`src/rtl/slice_arbiter.sv`:
```
// slice_arbiter: round-robin time-slice arbiter for one shared counted resource.
// A grant lasts at most SLICE_CNT enabled cycles and ends early when the holder
// drops its request or signals done. Consecutive grants are always separated by
// one turnaround (GAP) cycle. All outputs come straight from flops.
module slice_arbiter #(
   parameter int NUM_REQ   = 4,
   parameter int SLICE_CNT = 8
) (
   input  logic                             clkIn,
   input  logic                             rstIn,
   input  logic                             enIn,
   input  logic [NUM_REQ-1:0]               reqIn,
   input  logic [NUM_REQ-1:0]               doneIn,
   output logic [NUM_REQ-1:0]               grantOut,
   output logic [$clog2(NUM_REQ)-1:0]       grantIdxOut,
   output logic                             busyOut,
   output logic                             sliceExpOut,
   output logic [$clog2(SLICE_CNT+1)-1:0]   sliceCntOut
);

   localparam int IW = $clog2(NUM_REQ);
   localparam int CW = $clog2(SLICE_CNT + 1);

   localparam logic [CW-1:0]      CNT_ZERO  = {CW{1'b0}};
   localparam logic [CW-1:0]      CNT_ONE   = CW'(1);
   localparam logic [CW-1:0]      CNT_FULL  = CW'(SLICE_CNT);
   localparam logic [NUM_REQ-1:0] GRANT_NONE = {NUM_REQ{1'b0}};
   localparam logic [NUM_REQ-1:0] ONE_HOT0   = NUM_REQ'(1);
   localparam logic [IW-1:0]      IDX_ZERO   = {IW{1'b0}};

   typedef enum logic [1:0] {
      IDLE  = 2'd0,
      GRANT = 2'd1,
      GAP   = 2'd2
   } state_t;

   // (base + offs) modulo NUM_REQ; offs is always below NUM_REQ.
   function automatic logic [IW-1:0] wrapIdx(input logic [IW-1:0] base, input int offs);
      int s;
      s = int'(base) + offs;
      if (s >= NUM_REQ) begin
         s = s - NUM_REQ;
      end else begin
         s = s;
      end
      return IW'(s);
   endfunction

   state_t               stateR, stateNext;
   logic [IW-1:0]        ptrR, ptrNext;
   logic [NUM_REQ-1:0]   grantR, grantNext;
   logic [IW-1:0]        idxR, idxNext;
   logic [CW-1:0]        cntR, cntNext;
   logic                 busyR, busyNext;
   logic                 expR, expNext;

   logic                 hasWin;
   logic [IW-1:0]        winIdx;
   logic                 dropEnd;
   logic                 expEnd;
   logic                 grantEnd;

   // Round-robin search: first requesting index at or after ptrR, wrapping.
   always_comb begin
      hasWin = 1'b0;
      winIdx = IDX_ZERO;
      for (int k = 0; k < NUM_REQ; k++) begin
         if (!hasWin && reqIn[wrapIdx(ptrR, k)]) begin
            hasWin = 1'b1;
            winIdx = wrapIdx(ptrR, k);
         end else begin
            hasWin = hasWin;
            winIdx = winIdx;
         end
      end
   end

   // End-of-grant causes for the current holder; drop/done outrank expiry.
   always_comb begin
      dropEnd  = (~reqIn[idxR]) | doneIn[idxR];
      expEnd   = enIn & (cntR == CNT_ONE);
      grantEnd = dropEnd | expEnd;
   end

   // State register.
   always_ff @(posedge clkIn or posedge rstIn) begin
      if (rstIn) begin
         stateR <= IDLE;
      end else begin
         stateR <= stateNext;
      end
   end

   // Next-state logic.
   always_comb begin
      stateNext = stateR;
      case (stateR)
         IDLE, GAP: begin
            if (enIn && hasWin) begin
               stateNext = GRANT;
            end else begin
               stateNext = IDLE;
            end
         end
         GRANT: begin
            if (grantEnd) begin
               stateNext = GAP;
            end else begin
               stateNext = GRANT;
            end
         end
         default: begin
            stateNext = IDLE;
         end
      endcase
   end

   // Next values of the registered outputs and round-robin pointer.
   always_comb begin
      grantNext = grantR;
      idxNext   = idxR;
      cntNext   = cntR;
      ptrNext   = ptrR;
      busyNext  = busyR;
      expNext   = 1'b0;
      case (stateR)
         IDLE, GAP: begin
            if (enIn && hasWin) begin
               grantNext = ONE_HOT0 << winIdx;
               idxNext   = winIdx;
               cntNext   = CNT_FULL;
               busyNext  = 1'b1;
            end else begin
               grantNext = GRANT_NONE;
               cntNext   = CNT_ZERO;
               busyNext  = 1'b0;
            end
         end
         GRANT: begin
            if (grantEnd) begin
               grantNext = GRANT_NONE;
               cntNext   = CNT_ZERO;
               busyNext  = 1'b0;
               ptrNext   = wrapIdx(idxR, 1);
               expNext   = expEnd & ~dropEnd;
            end else if (enIn) begin
               cntNext   = cntR - CNT_ONE;
            end else begin
               cntNext   = cntR;
            end
         end
         default: begin
            grantNext = GRANT_NONE;
            cntNext   = CNT_ZERO;
            busyNext  = 1'b0;
         end
      endcase
   end

   // Output and pointer registers.
   always_ff @(posedge clkIn or posedge rstIn) begin
      if (rstIn) begin
         grantR <= GRANT_NONE;
         idxR   <= IDX_ZERO;
         cntR   <= CNT_ZERO;
         ptrR   <= IDX_ZERO;
         busyR  <= 1'b0;
         expR   <= 1'b0;
      end else begin
         grantR <= grantNext;
         idxR   <= idxNext;
         cntR   <= cntNext;
         ptrR   <= ptrNext;
         busyR  <= busyNext;
         expR   <= expNext;
      end
   end

   assign grantOut    = grantR;
   assign grantIdxOut = idxR;
   assign busyOut     = busyR;
   assign sliceExpOut = expR;
   assign sliceCntOut = cntR;

endmodule

```
`config.mk`:
```
export PLATFORM = asap7
export DESIGN_NAME = slice_arbiter
export DESIGN_NICKNAME = d
export VERILOG_FILES = /design/src/rtl/slice_arbiter.sv
export SDC_FILE = /design/constraint.sdc
export NUM_CORES = 1
export LEC_CHECK = 0
export BUFFER_PORTS_ARGS = -buffer_cell BUFx3_ASAP7_75t_R
export CAP_MARGIN = 40
export CORE_MARGIN = 1.5
export CORE_UTILIZATION = 57
export CORNER = BC
export DETAILED_ROUTE_END_ITERATION = 16
export PLACE_DENSITY_LB_ADDON = 0.12
export SYNTH_ARGS = -nofsm -noshare
export SYNTH_HDL_FRONTEND = slang
export SYNTH_SLANG_ARGS = --single-unit
```
`constraint.sdc`:
```
# times in ps, capacitances in fF
create_clock -name clkIn -period 480 [get_ports clkIn]
set_input_delay 96 -clock clkIn [delete_from_list [all_inputs] [get_ports clkIn]]
set_output_delay 96 -clock clkIn [all_outputs]
set_load 5 [all_outputs]
```
==> flow_metrics.py, run 1 <==
metrics = {
    "placed_design": {
        "dpl.hpwl_microns": 211,
        "dp.cells": 167,
        "place_congestion": 0.526,
        "numPortBuffers": 22,
        "place_ws_ps": 245,
    },
    "sta": {
        "whs_ps": 39.3,
        "setup_viol": 0,
        "tns_ps": 0,
        "rsz0062_at_grt": "false",
        "finClkSkew_ps": 2.31,
        "min_period_ps": 233,
        "slew_headroom_pct": 69.8,
        "fin_ws_ps": 247,
        "period_share_pct": 48.5,
        "finalHoldViolCount": 0,
        "tightest_slew_ps": 96.8,
        "max_freq_mhz": 4290,
        "final_max_slew_viol_count": 0,
    },
    "logic_synthesis": {
        "synthCells": 99,
        "yosys.area.top_type": "DFFASRHQNx1",
        "synth_top_area_share_pct": 44.3,
        "synth_area_leaders": "DFFASRHQNx1 (44%), INVx1 (8.0%), AO21x1 (4.5%), OR4x1 (4.5%), XNOR2x2 (3.5%)",
        "synth_area_sq_um": 13.7,
        "syn_avg_cell_area_sq_um": 0.138,
        "ys_ff_latch": 16,
        "synthTopCellsByCount": "INVx1 (25), DFFASRHQNx1 (16), AO21x1 (7)",
        "ys_seq_area_share_pct": 44.3,
        "synth.most_common_cell": "INVx1",
        "synth.distinct_cells": 29,
        "async_flop_share_pct": 100,
        "yosys_warnings": 1,
        "synth_ff_type": "DFFASRHQNx1",
    },
    "setup_path": {
        "ff2ff_path_depth": 5,
        "startpoint_type": "flop",
        "crit_type": "reg2out",
        "cp.required_ps": 384,
        "cp.arrival_ps": 137,
        "cp-end-kind": "output port",
        "cp_max_fo": 7,
    },
    "grt": {
        "grt_pass1_wl_microns": 439,
        "grt_pass1_vias": 982,
        "grt-ovfl-total": 0,
        "grt_usage_pct": 5.50,
        "grt_max_degree": 17,
    },
    "cells_and_area": {
        "fillers": 116,
        "diodes": 0,
        "drive_above_1_share_pct": 32.1,
        "final_util_pct": 77.5,
        "fin_nets": 149,
        "fin_cells": 171,
        "syn_to_final_growth_pct": 26.3,
    },
    "clock_network": {
        "clock-sinks": 16,
        "cts_buffer_depth": 2,
        "cts_htree_levels": 1,
        "clockRootBuffer": "BUFx2",
        "cts_resized": 0,
        "postCtsSetupBuffers": 0,
        "clkTransAtPathRegs_ps": 20,
        "cts_tree": "done",
        "clock_latency_ps": 32,
        "cts_buffers": 3,
        "ctsHoldBuffers": 0,
    },
    "pwr": {
        "peakVddDrop_mv": 5.23,
        "p_per_area_nw_per_um2": 12900,
        "leakagePower_nw": 8.24,
    },
    "routing": {
        "vias": 1016,
        "wl_per_cell_microns": 1.53,
        "drtPass1Iterations": 2,
        "via_per_inst": 5.94,
        "drtIter0Drc": 36,
        "wl_microns": 261,
        "drc": 0,
        "final_antenna_net_count": 0,
    },
    "worst_hold_path": {
        "hp-class": "reg2reg",
        "min_path_cells": 1,
    },
    "die": {
        "rows": 17,
        "die_y_microns": 7.90,
        "boundaryPins": 23,
        "die_area_sq_um": 62.4,
        "start_util_pct": 61.4,
        "die_w_microns": 7.90,
        "core_sq_um": 22.3,
    },
    "job": {
        "maxCapViolCount": 0,
    },
    "outcome": {
        "status": "complete, no violations",
    },
}
kinds of logic (layout without fill, tap and decap cells):
group	count (synthesis)	after routing	synth area share, %
AO/OA/AOI/OAI	24	24	20.1
XOR/XNOR	3	3	3.51
buffers and inverters	30	53	12.1
flip-flops	16	16	44.3
other	1	16	0.319
AND/OR/NAND/NOR	25	25	19.6
flip-flops by register name, indices dropped and copies added (netlist names):
name,count
grantIdxOut,2
sliceCntOut,4
busyOut,1
stateR,2
ptrR,2
grantOut,4
sliceExpOut,1
metal layers:
layer	vias up	track usage, %	routed length, microns
M1	395	-	-
M5	0	1.60	6
M3	66	11.5	128
M2	544	11.7	94
M7	-	0	0
M6	0	0	0
M4	11	1.98	31
power breakdown:
group	leakage (nW)	switching, W	internal (W)	total, W
logic	6.22	0.0000580	0.0000505	0.000109
registers	1.74	0.0000213	0.0000597	0.0000811
clock network	0.283	0.0000158	0.0000178	0.0000336
worst paths after layout:
kind	start	slack, ps	end
setup / recovery	grantIdxOut[0]	247	grantIdxOut[0]
hold / removal	grantOut[0]	39	grantOut[0]
setup reg to reg	grantIdxOut[0]	290	grantOut[0]
hold reg to reg	grantOut[0]	39	grantOut[0]
max in group asynchronous	rstIn	381	grantIdxOut[0]
min in group asynchronous	rstIn	81	grantOut[3]
area by class of cell:
class | instances | area [sq um] | area share, %
Multi-Input combinational cell | 52 | 5.92 | 34.2
Timing Repair Buffer | 22 | 1.92 | 11.1
Tie cell | 16 | 0.700 | 4.05
Clock buffer | 4 | 0.394 | 2.28
Sequential cell | 16 | 6.07 | 35.1
Tap cell | 34 | 0.991 | 5.73
Inverter | 27 | 1.30 | 7.50
cell usage in the layout, fill, tap and decap left out:
master | Yosys | routed
NAND2x2 | 1 | 1
INVx4 | 1 | 1
BUFx2 | 1 | 3
DFFASRHQNx1 | 16 | 16
OR4x2 | 1 | 1
XNOR2x2 | 3 | 3
AND3x2 | 1 | 1
OA211x2 | 2 | 2
AO221x1 | 2 | 2
OR2x2 | 1 | 1
TIEHIx1 | 1 | 16
NOR2x1 | 4 | 4
BUFx8 | 0 | 1
BUFx3 | 0 | 22
AOI22x1 | 2 | 2
AO32x1 | 2 | 2
OAI21x1 | 1 | 1
AND3x1 | 3 | 3
AO22x1 | 1 | 1
INVx1 | 25 | 25
AO21x1 | 7 | 7
OA21x2 | 2 | 2
OAI22x1 | 2 | 2
AND4x1 | 3 | 3
OR4x1 | 6 | 6
INVx6 | 1 | 1
AOI21x1 | 3 | 3
AND5x2 | 1 | 1
AND4x2 | 2 | 2
AND2x2 | 2 | 2
worst max-delay path, stage by stage (launching register included):
cell         delay, ps
DFFASRHQNx1         70
INVx6               14
BUFx3               19
stage by stage:
stage / cell area (sq um) / power (W)
4_1_cts: 17.3 / 0.000223
2_1_floorplan: 14.3 / 0.000173
3_3_place_gp: 16.9 / 0.000189
3_5_place_dp: 16.9 / 0.000191
5_1_grt: 17.3 / 0.000230
6_report: 17.3 / 0.000223
No activity file was read; power rests on OpenSTA's default activity.
==> inputs of run 2 (changes only) <==
--- a/config.mk
+++ b/config.mk
@@ -5,10 +5,11 @@
 export SDC_FILE = /design/constraint.sdc
 export NUM_CORES = 1
 export LEC_CHECK = 0
+export ABC_AREA = 1
 export BUFFER_PORTS_ARGS = -buffer_cell BUFx3_ASAP7_75t_R
 export CAP_MARGIN = 40
 export CORE_MARGIN = 1.5
-export CORE_UTILIZATION = 57
+export CORE_UTILIZATION = 56
 export CORNER = BC
 export DETAILED_ROUTE_END_ITERATION = 16
 export PLACE_DENSITY_LB_ADDON = 0.12
==> constraint.sdc (replaced) <==
# times in ps, capacitances in fF
create_clock -name clkIn -period 240 [get_ports clkIn]
set_input_delay 48 -clock clkIn [delete_from_list [all_inputs] [get_ports clkIn]]
set_output_delay 48 -clock clkIn [all_outputs]
set_load 5 [all_outputs]
==> run 2 against run 1 <==
Critical path type is now reg2reg; cell area increased by 27%; sequential power increased by 110%; clock skew decreased by 0.22 ps; via count increased by 24%; synthesized cell count increased by 47%.
==> flow_metrics.py, run 2 <==
metrics = {
    "outcome": {
        "status": "complete, no violations",
    },
    "pwr": {
        "p_int_w": 0.000367,
        "peakVddDrop_mv": 18.3,
        "clockPowerShare_pct": 8.9,
        "leakagePower_nw": 11.4,
        "p_per_area_nw_per_um2": 35400,
        "comb_power_share_pct": 69.3,
        "seqPwrFrac_pct": 21.8,
        "switching_share_pct": 52.7,
        "p_switching_w": 0.000409,
    },
    "placed_design": {
        "numPortBuffers": 22,
        "place_congestion": 0.490,
        "dp.cells": 222,
        "dpl.hpwl_microns": 277,
    },
    "logic_synthesis": {
        "yosys_warnings": 1,
        "syn_avg_cell_area_sq_um": 0.123,
        "synth_area_sq_um": 17.9,
        "ys_seq_area_share_pct": 33.8,
        "synth_area_leaders": "DFFASRHQNx1 (34%), NAND2x1 (14%), OAI21x1 (11%), INVx1 (6.8%), NOR2x1 (6.3%)",
        "synth_top_area_share_pct": 33.8,
        "ys_ff_latch": 16,
        "async_flop_share_pct": 100,
        "synthCells": 146,
        "yosys.area.top_type": "DFFASRHQNx1",
        "synth.distinct_cells": 22,
        "synthTopCellsByCount": "INVx1 (28), NAND2x1 (28), OAI21x1 (17)",
        "synth_ff_type": "DFFASRHQNx1",
    },
    "clock_network": {
        "cts_buffer_depth": 2,
        "cts_tree": "done",
        "cts_htree_levels": 1,
        "ctsHoldBuffers": 0,
        "clockRootBuffer": "BUFx2",
        "clock_latency_ps": 32,
        "postCtsSetupBuffers": 0,
        "clock-sinks": 16,
        "cts_resized": 0,
        "clkTransAtPathRegs_ps": 22,
        "cts_buffers": 3,
    },
    "sta": {
        "tightest_slew_ps": 102,
        "min_period_ps": 233,
        "max_freq_mhz": 4290,
        "tns_ps": 0,
        "slew_headroom_pct": 68.1,
        "period_share_pct": 97.1,
        "setup_viol": 0,
        "final_max_slew_viol_count": 0,
        "rsz0062_at_grt": "false",
        "finalHoldViolCount": 0,
        "finClkSkew_ps": 2.08,
    },
    "die": {
        "boundaryPins": 23,
        "die_area_sq_um": 75.0,
        "core_sq_um": 30.3,
        "die_y_microns": 8.66,
        "rows": 20,
        "die_w_microns": 8.66,
        "start_util_pct": 59.1,
    },
    "routing": {
        "wl_microns": 317,
        "drtIter0Drc": 16,
        "drc": 0,
        "wl_per_cell_microns": 1.40,
        "via_per_inst": 5.58,
        "vias": 1261,
        "drtPass1Iterations": 2,
        "final_antenna_net_count": 0,
    },
    "setup_path": {
        "worstReg2RegStart": "ptrR[0]",
        "startpoint_type": "flop",
        "cp-end-kind": "flop",
        "cp.required_ps": 260,
        "cp-startpoint": "ptrR[0]",
        "cp_max_fo": 7,
        "cp.arrival_ps": 253,
        "r2r_slack_ps": 7,
        "crit_type": "reg2reg",
    },
    "grt": {
        "grt-ovfl-total": 0,
        "grt_pass1_wl_microns": 555,
        "grt_usage_pct": 5.51,
        "grt_max_degree": 17,
        "grt_pass1_vias": 1261,
    },
    "cells_and_area": {
        "fin_nets": 198,
        "diodes": 0,
        "drive_above_1_share_pct": 24.7,
        "fillers": 175,
        "fin_cells": 226,
        "final_cell_mix": "INVx1 (28), NAND2x1 (28), BUFx3 (23)",
        "syn_to_final_growth_pct": 22.3,
    },
    "worst_hold_path": {
        "hp-class": "in2async",
    },
    "job": {
        "maxCapViolCount": 0,
    },
}
## run 2: cell types whose count changed in the layout (fill, tap and decap cells not counted), moves of 3 or more
cell | previous run | this run
NAND2x2 | 1 | 5
OAI21x1 | 1 | 17
AO21x1 | 7 | 2
AND3x1 | 3 | 9
OR4x1 | 6 | 0
NAND3x1 | 0 | 3
NOR2x1 | 4 | 13
INVx2 | 0 | 3
AND4x1 | 3 | 0
INVx1 | 25 | 28
NAND2x1 | 0 | 28
## run 2: area by class of cell
class	count	area, sq um	area share, %
Timing Repair Buffer	24	2.16	9.84
Multi-Input combinational cell	95	10.0	45.8
Tap cell	40	1.17	5.32
Clock buffer	4	0.394	1.80
Tie cell	16	0.700	3.19
Inverter	31	1.40	6.38
Sequential cell	16	6.07	27.7
## run 2: worst paths after layout
| check | depth (start not counted) | endpoint |
|---|---|---|
| min in group clkIn | 3 | sliceCntOut[0] |
| min reg2reg | 1 | grantIdxOut[1] |
| max in group asynchronous | 2 | sliceExpOut |
| max reg2reg | 8 | grantOut[2] |
| min | 2 | grantOut[3] |
| max | 8 | grantOut[2] |
## run 2: per-layer routing
layer	vias to the layer above	wire [microns]	GRT usage [%]
M7	-	0	0
M1	511	-	-
M6	0	0	0
M2	674	111	11.3
M4	18	22	1.45
M3	58	168	12.0
M5	0	14	1.74
## run 2: critical path, cell delays in order, from the launching register on
cell and delay [ps]:
DFFASRHQNx1 62, INVx2 22, NAND2x1 16, NAND2x2 16
NOR2x2 14, NAND2x1 12, AND3x1 39, OAI21x1 24
OAI21x1 12
## run 2: metrics by stage
| stage | total power, W | setup slack, ps | util (%) | hold slack, ps | cell area (sq um) |
|---|---|---|---|---|---|
| floorplan | 0.000636 | 34.4 | - | 45.5 | 18.6 |
| finish | 0.000775 | 7.02 | 72.3 | 34.2 | 21.9 |
| CTS | 0.000779 | 8.57 | 72.3 | 35.2 | 21.9 |
| global placement | 0.000704 | 18.1 | 71.0 | 48.7 | 21.5 |
| global route | 0.000805 | 1.27 | 72.3 | 36.5 | 21.9 |
| detailed placement | 0.000712 | 13.0 | 71.0 | 49.7 | 21.5 |
## run 2: power groups by stage
stage | Combinational, W | Sequential [W] | Clock, W
finish | 0.000537 | 0.000169 | 0.0000688
global route | 0.000562 | 0.000172 | 0.0000713
CTS | 0.000540 | 0.000170 | 0.0000689
detailed placement | 0.000539 | 0.000172 | 0
global placement | 0.000532 | 0.000172 | 0
floorplan | 0.000471 | 0.000165 | 0
## run 2: logic make-up after synthesis
group	share of synthesized area (%)
flops	33.8
buf+inv	9.92
simple gates	35.4
xor+xnor	3.58
other cells	0.244
compound gates	17.1
==> inputs of run 3 (changes only) <==
--- a/config.mk
+++ b/config.mk
@@ -8,7 +8,6 @@
 export ABC_AREA = 1
 export BUFFER_PORTS_ARGS = -buffer_cell BUFx3_ASAP7_75t_R
 export CAP_MARGIN = 40
-export CORE_MARGIN = 1.5
 export CORE_UTILIZATION = 56
 export CORNER = BC
 export DETAILED_ROUTE_END_ITERATION = 16
==> run 3 against run 2 <==
Worst setup slack better by 9.6 ps; sequential power is 2% lower; sequential share of layout area rose by 0.30 points; via count shrank 0.63%; total power fell by 3.6%; count of clock-buffer cells in the layout is 1 lower; sequential cell count unchanged; global-route usage rose by 1.1 points; combinational power barely moved; critical path depth grew 2; critical endpoint is now grantOut[1]; largest cell class unchanged; highest routed layer unchanged.
==> flow_metrics.py, run 3 (synthesized netlist as in run 2, its figures left out) <==
metrics = {
    "outcome": {
        "status": "complete, no violations",
    },
    "routing": {
        "drtPass1Iterations": 2,
        "final_antenna_net_count": 0,
        "routed-wl-m4_microns": 15,
        "wl_per_cell_microns": 1.35,
        "via_per_inst": 5.57,
        "drtIter0Drc": 9,
        "drc": 0,
        "wl_m3_microns": 149,
        "vias": 1253,
        "wl_microns": 304,
        "m2_length_microns": 117,
    },
    "clock_network": {
        "clock_latency_ps": 31,
        "postCtsSetupBuffers": 0,
        "cts_buffer_depth": 2,
        "cts_resized": 0,
        "cts_buffers": 3,
        "clock-sinks": 16,
        "clockRootBuffer": "BUFx2",
        "cts_htree_levels": 1,
        "cts_tree": "done",
        "ctsHoldBuffers": 0,
        "clkTransAtPathRegs_ps": 19,
    },
    "cells_and_area": {
        "drive_above_1_share_pct": 24.3,
        "final-seq-area_sq_um": 6.07,
        "diodes": 0,
        "fin_nets": 198,
        "syn_to_final_growth_pct": 21.0,
        "fillers": 171,
        "final_util_pct": 71.5,
        "final_cell_mix": "INVx1 (28), NAND2x1 (28), BUFx3 (24)",
        "multi_input_area_sq_um": 10.0,
    },
    "pwr": {
        "p_per_area_nw_per_um2": 34500,
        "peakVddDrop_mv": 19.2,
        "power_w": 0.000748,
        "leakagePower_nw": 11.1,
    },
    "placed_design": {
        "dpl.hpwl_microns": 258,
        "place_congestion": 0.479,
        "numPortBuffers": 22,
        "place_ws_ps": 20.7,
    },
    "sta": {
        "tns_ps": 0,
        "min_period_ps": 223,
        "rsz0062_at_grt": "false",
        "period_share_pct": 93.1,
        "slew_headroom_pct": 68.6,
        "setup_viol": 0,
        "whs_ps": 35.5,
        "max_freq_mhz": 4480,
        "finClkSkew_ps": 1.88,
        "finalHoldViolCount": 0,
        "fin_ws_ps": 16.6,
        "final_max_slew_viol_count": 0,
        "tightest_slew_ps": 101,
    },
    "die": {
        "boundaryPins": 23,
        "start_util_pct": 59.1,
        "rows": 20,
        "die_area_sq_um": 58.6,
        "die_w_microns": 7.66,
        "die_y_microns": 7.66,
        "core_sq_um": 30.3,
    },
    "worst_hold_path": {
        "hp-class": "in2async",
    },
    "setup_path": {
        "cp_top_family": "buffers and inverters",
        "cp_max_fo": 13,
        "cp-end-kind": "flop",
        "cp.arrival_ps": 242,
        "cp_slowest_cell": "DFFASRHQNx1",
        "worstPathBufferInverterCount": 3,
        "worstPathCellList": "BUFx3 > NAND2x1 > INVx1 > OAI21x1 > NAND2x2 > NOR2x1 > NOR2x1 > AOI21x1 > INVx2 > OAI21x1",
        "startpoint_type": "flop",
        "cpPeakStageDelay_ps": 48,
        "cp.required_ps": 259,
        "crit_type": "reg2reg",
    },
    "grt": {
        "grt_max_degree": 17,
        "grt_pass1_vias": 1251,
        "grt_pass1_wl_microns": 513,
        "grt_usage_pct": 6.66,
        "grt-ovfl-total": 0,
    },
    "job": {
        "maxCapViolCount": 0,
    },
}
-- run 3: cell types whose count changed in the layout (fill, tap and decap cells not counted), sizes merged --
| cell | change |
|---|---|
| BUF | -1 |
-- run 3: area by class of cell --
class,instances,area share (%)
Tie cell,16,3.23
Multi-Input combinational cell,95,46.3
Timing Repair Buffer,24,9.68
Inverter,31,6.45
Clock buffer,3,1.01
Tap cell,40,5.38
Sequential cell,16,28.0
-- run 3: layer usage --
metal	up-vias	global-route usage [%]	share of wire, %
M6	0	0	0
M7	-	0	0
M1	510	-	-
M4	20	1.63	4.9
M5	0	2.89	6.6
M2	679	14.3	38
M3	44	13.7	49
-- run 3: through the flow --
| stage | cell area, sq um | cells |
|---|---|---|
| 2_1_floorplan | 18.6 | 161 |
| 3_3_place_gp | 21.5 | 222 |
| 3_5_place_dp | 21.5 | 222 |
| 4_1_cts | 21.7 | 225 |
| 5_1_grt | 21.7 | 225 |
| 6_report | 21.7 | 225 |
-- run 3: final timing paths --
path	startpoint	end	slack, ps	cells after the start
max in group asynchronous	rstIn	grantIdxOut[0]	186	2
min in group clkIn	enIn	sliceCntOut[0]	38	3
max	ptrR[0]	grantOut[1]	17	10
max reg2reg	ptrR[0]	grantOut[1]	17	10
min	rstIn	sliceCntOut[0]	35	2
min reg2reg	grantIdxOut[1]	grantIdxOut[1]	48	1
-- run 3: power breakdown --
group          switching [W]  leakage, nW  total [W]  internal [W]
Sequential         0.0000289         1.73   0.000165      0.000136
Clock              0.0000298        0.130  0.0000469     0.0000171
Combinational       0.000344         9.28   0.000535      0.000192
-- run 3: worst reg2reg max path, stage by stage, from the launching register on --
cell and delay (ps):
DFFASRHQNx1 48, BUFx3 31, NAND2x1 23, INVx1 14, OAI21x1 16, NAND2x2 14, NOR2x1 12, NOR2x1 11
AOI21x1 19, INVx2 13, OAI21x1 12
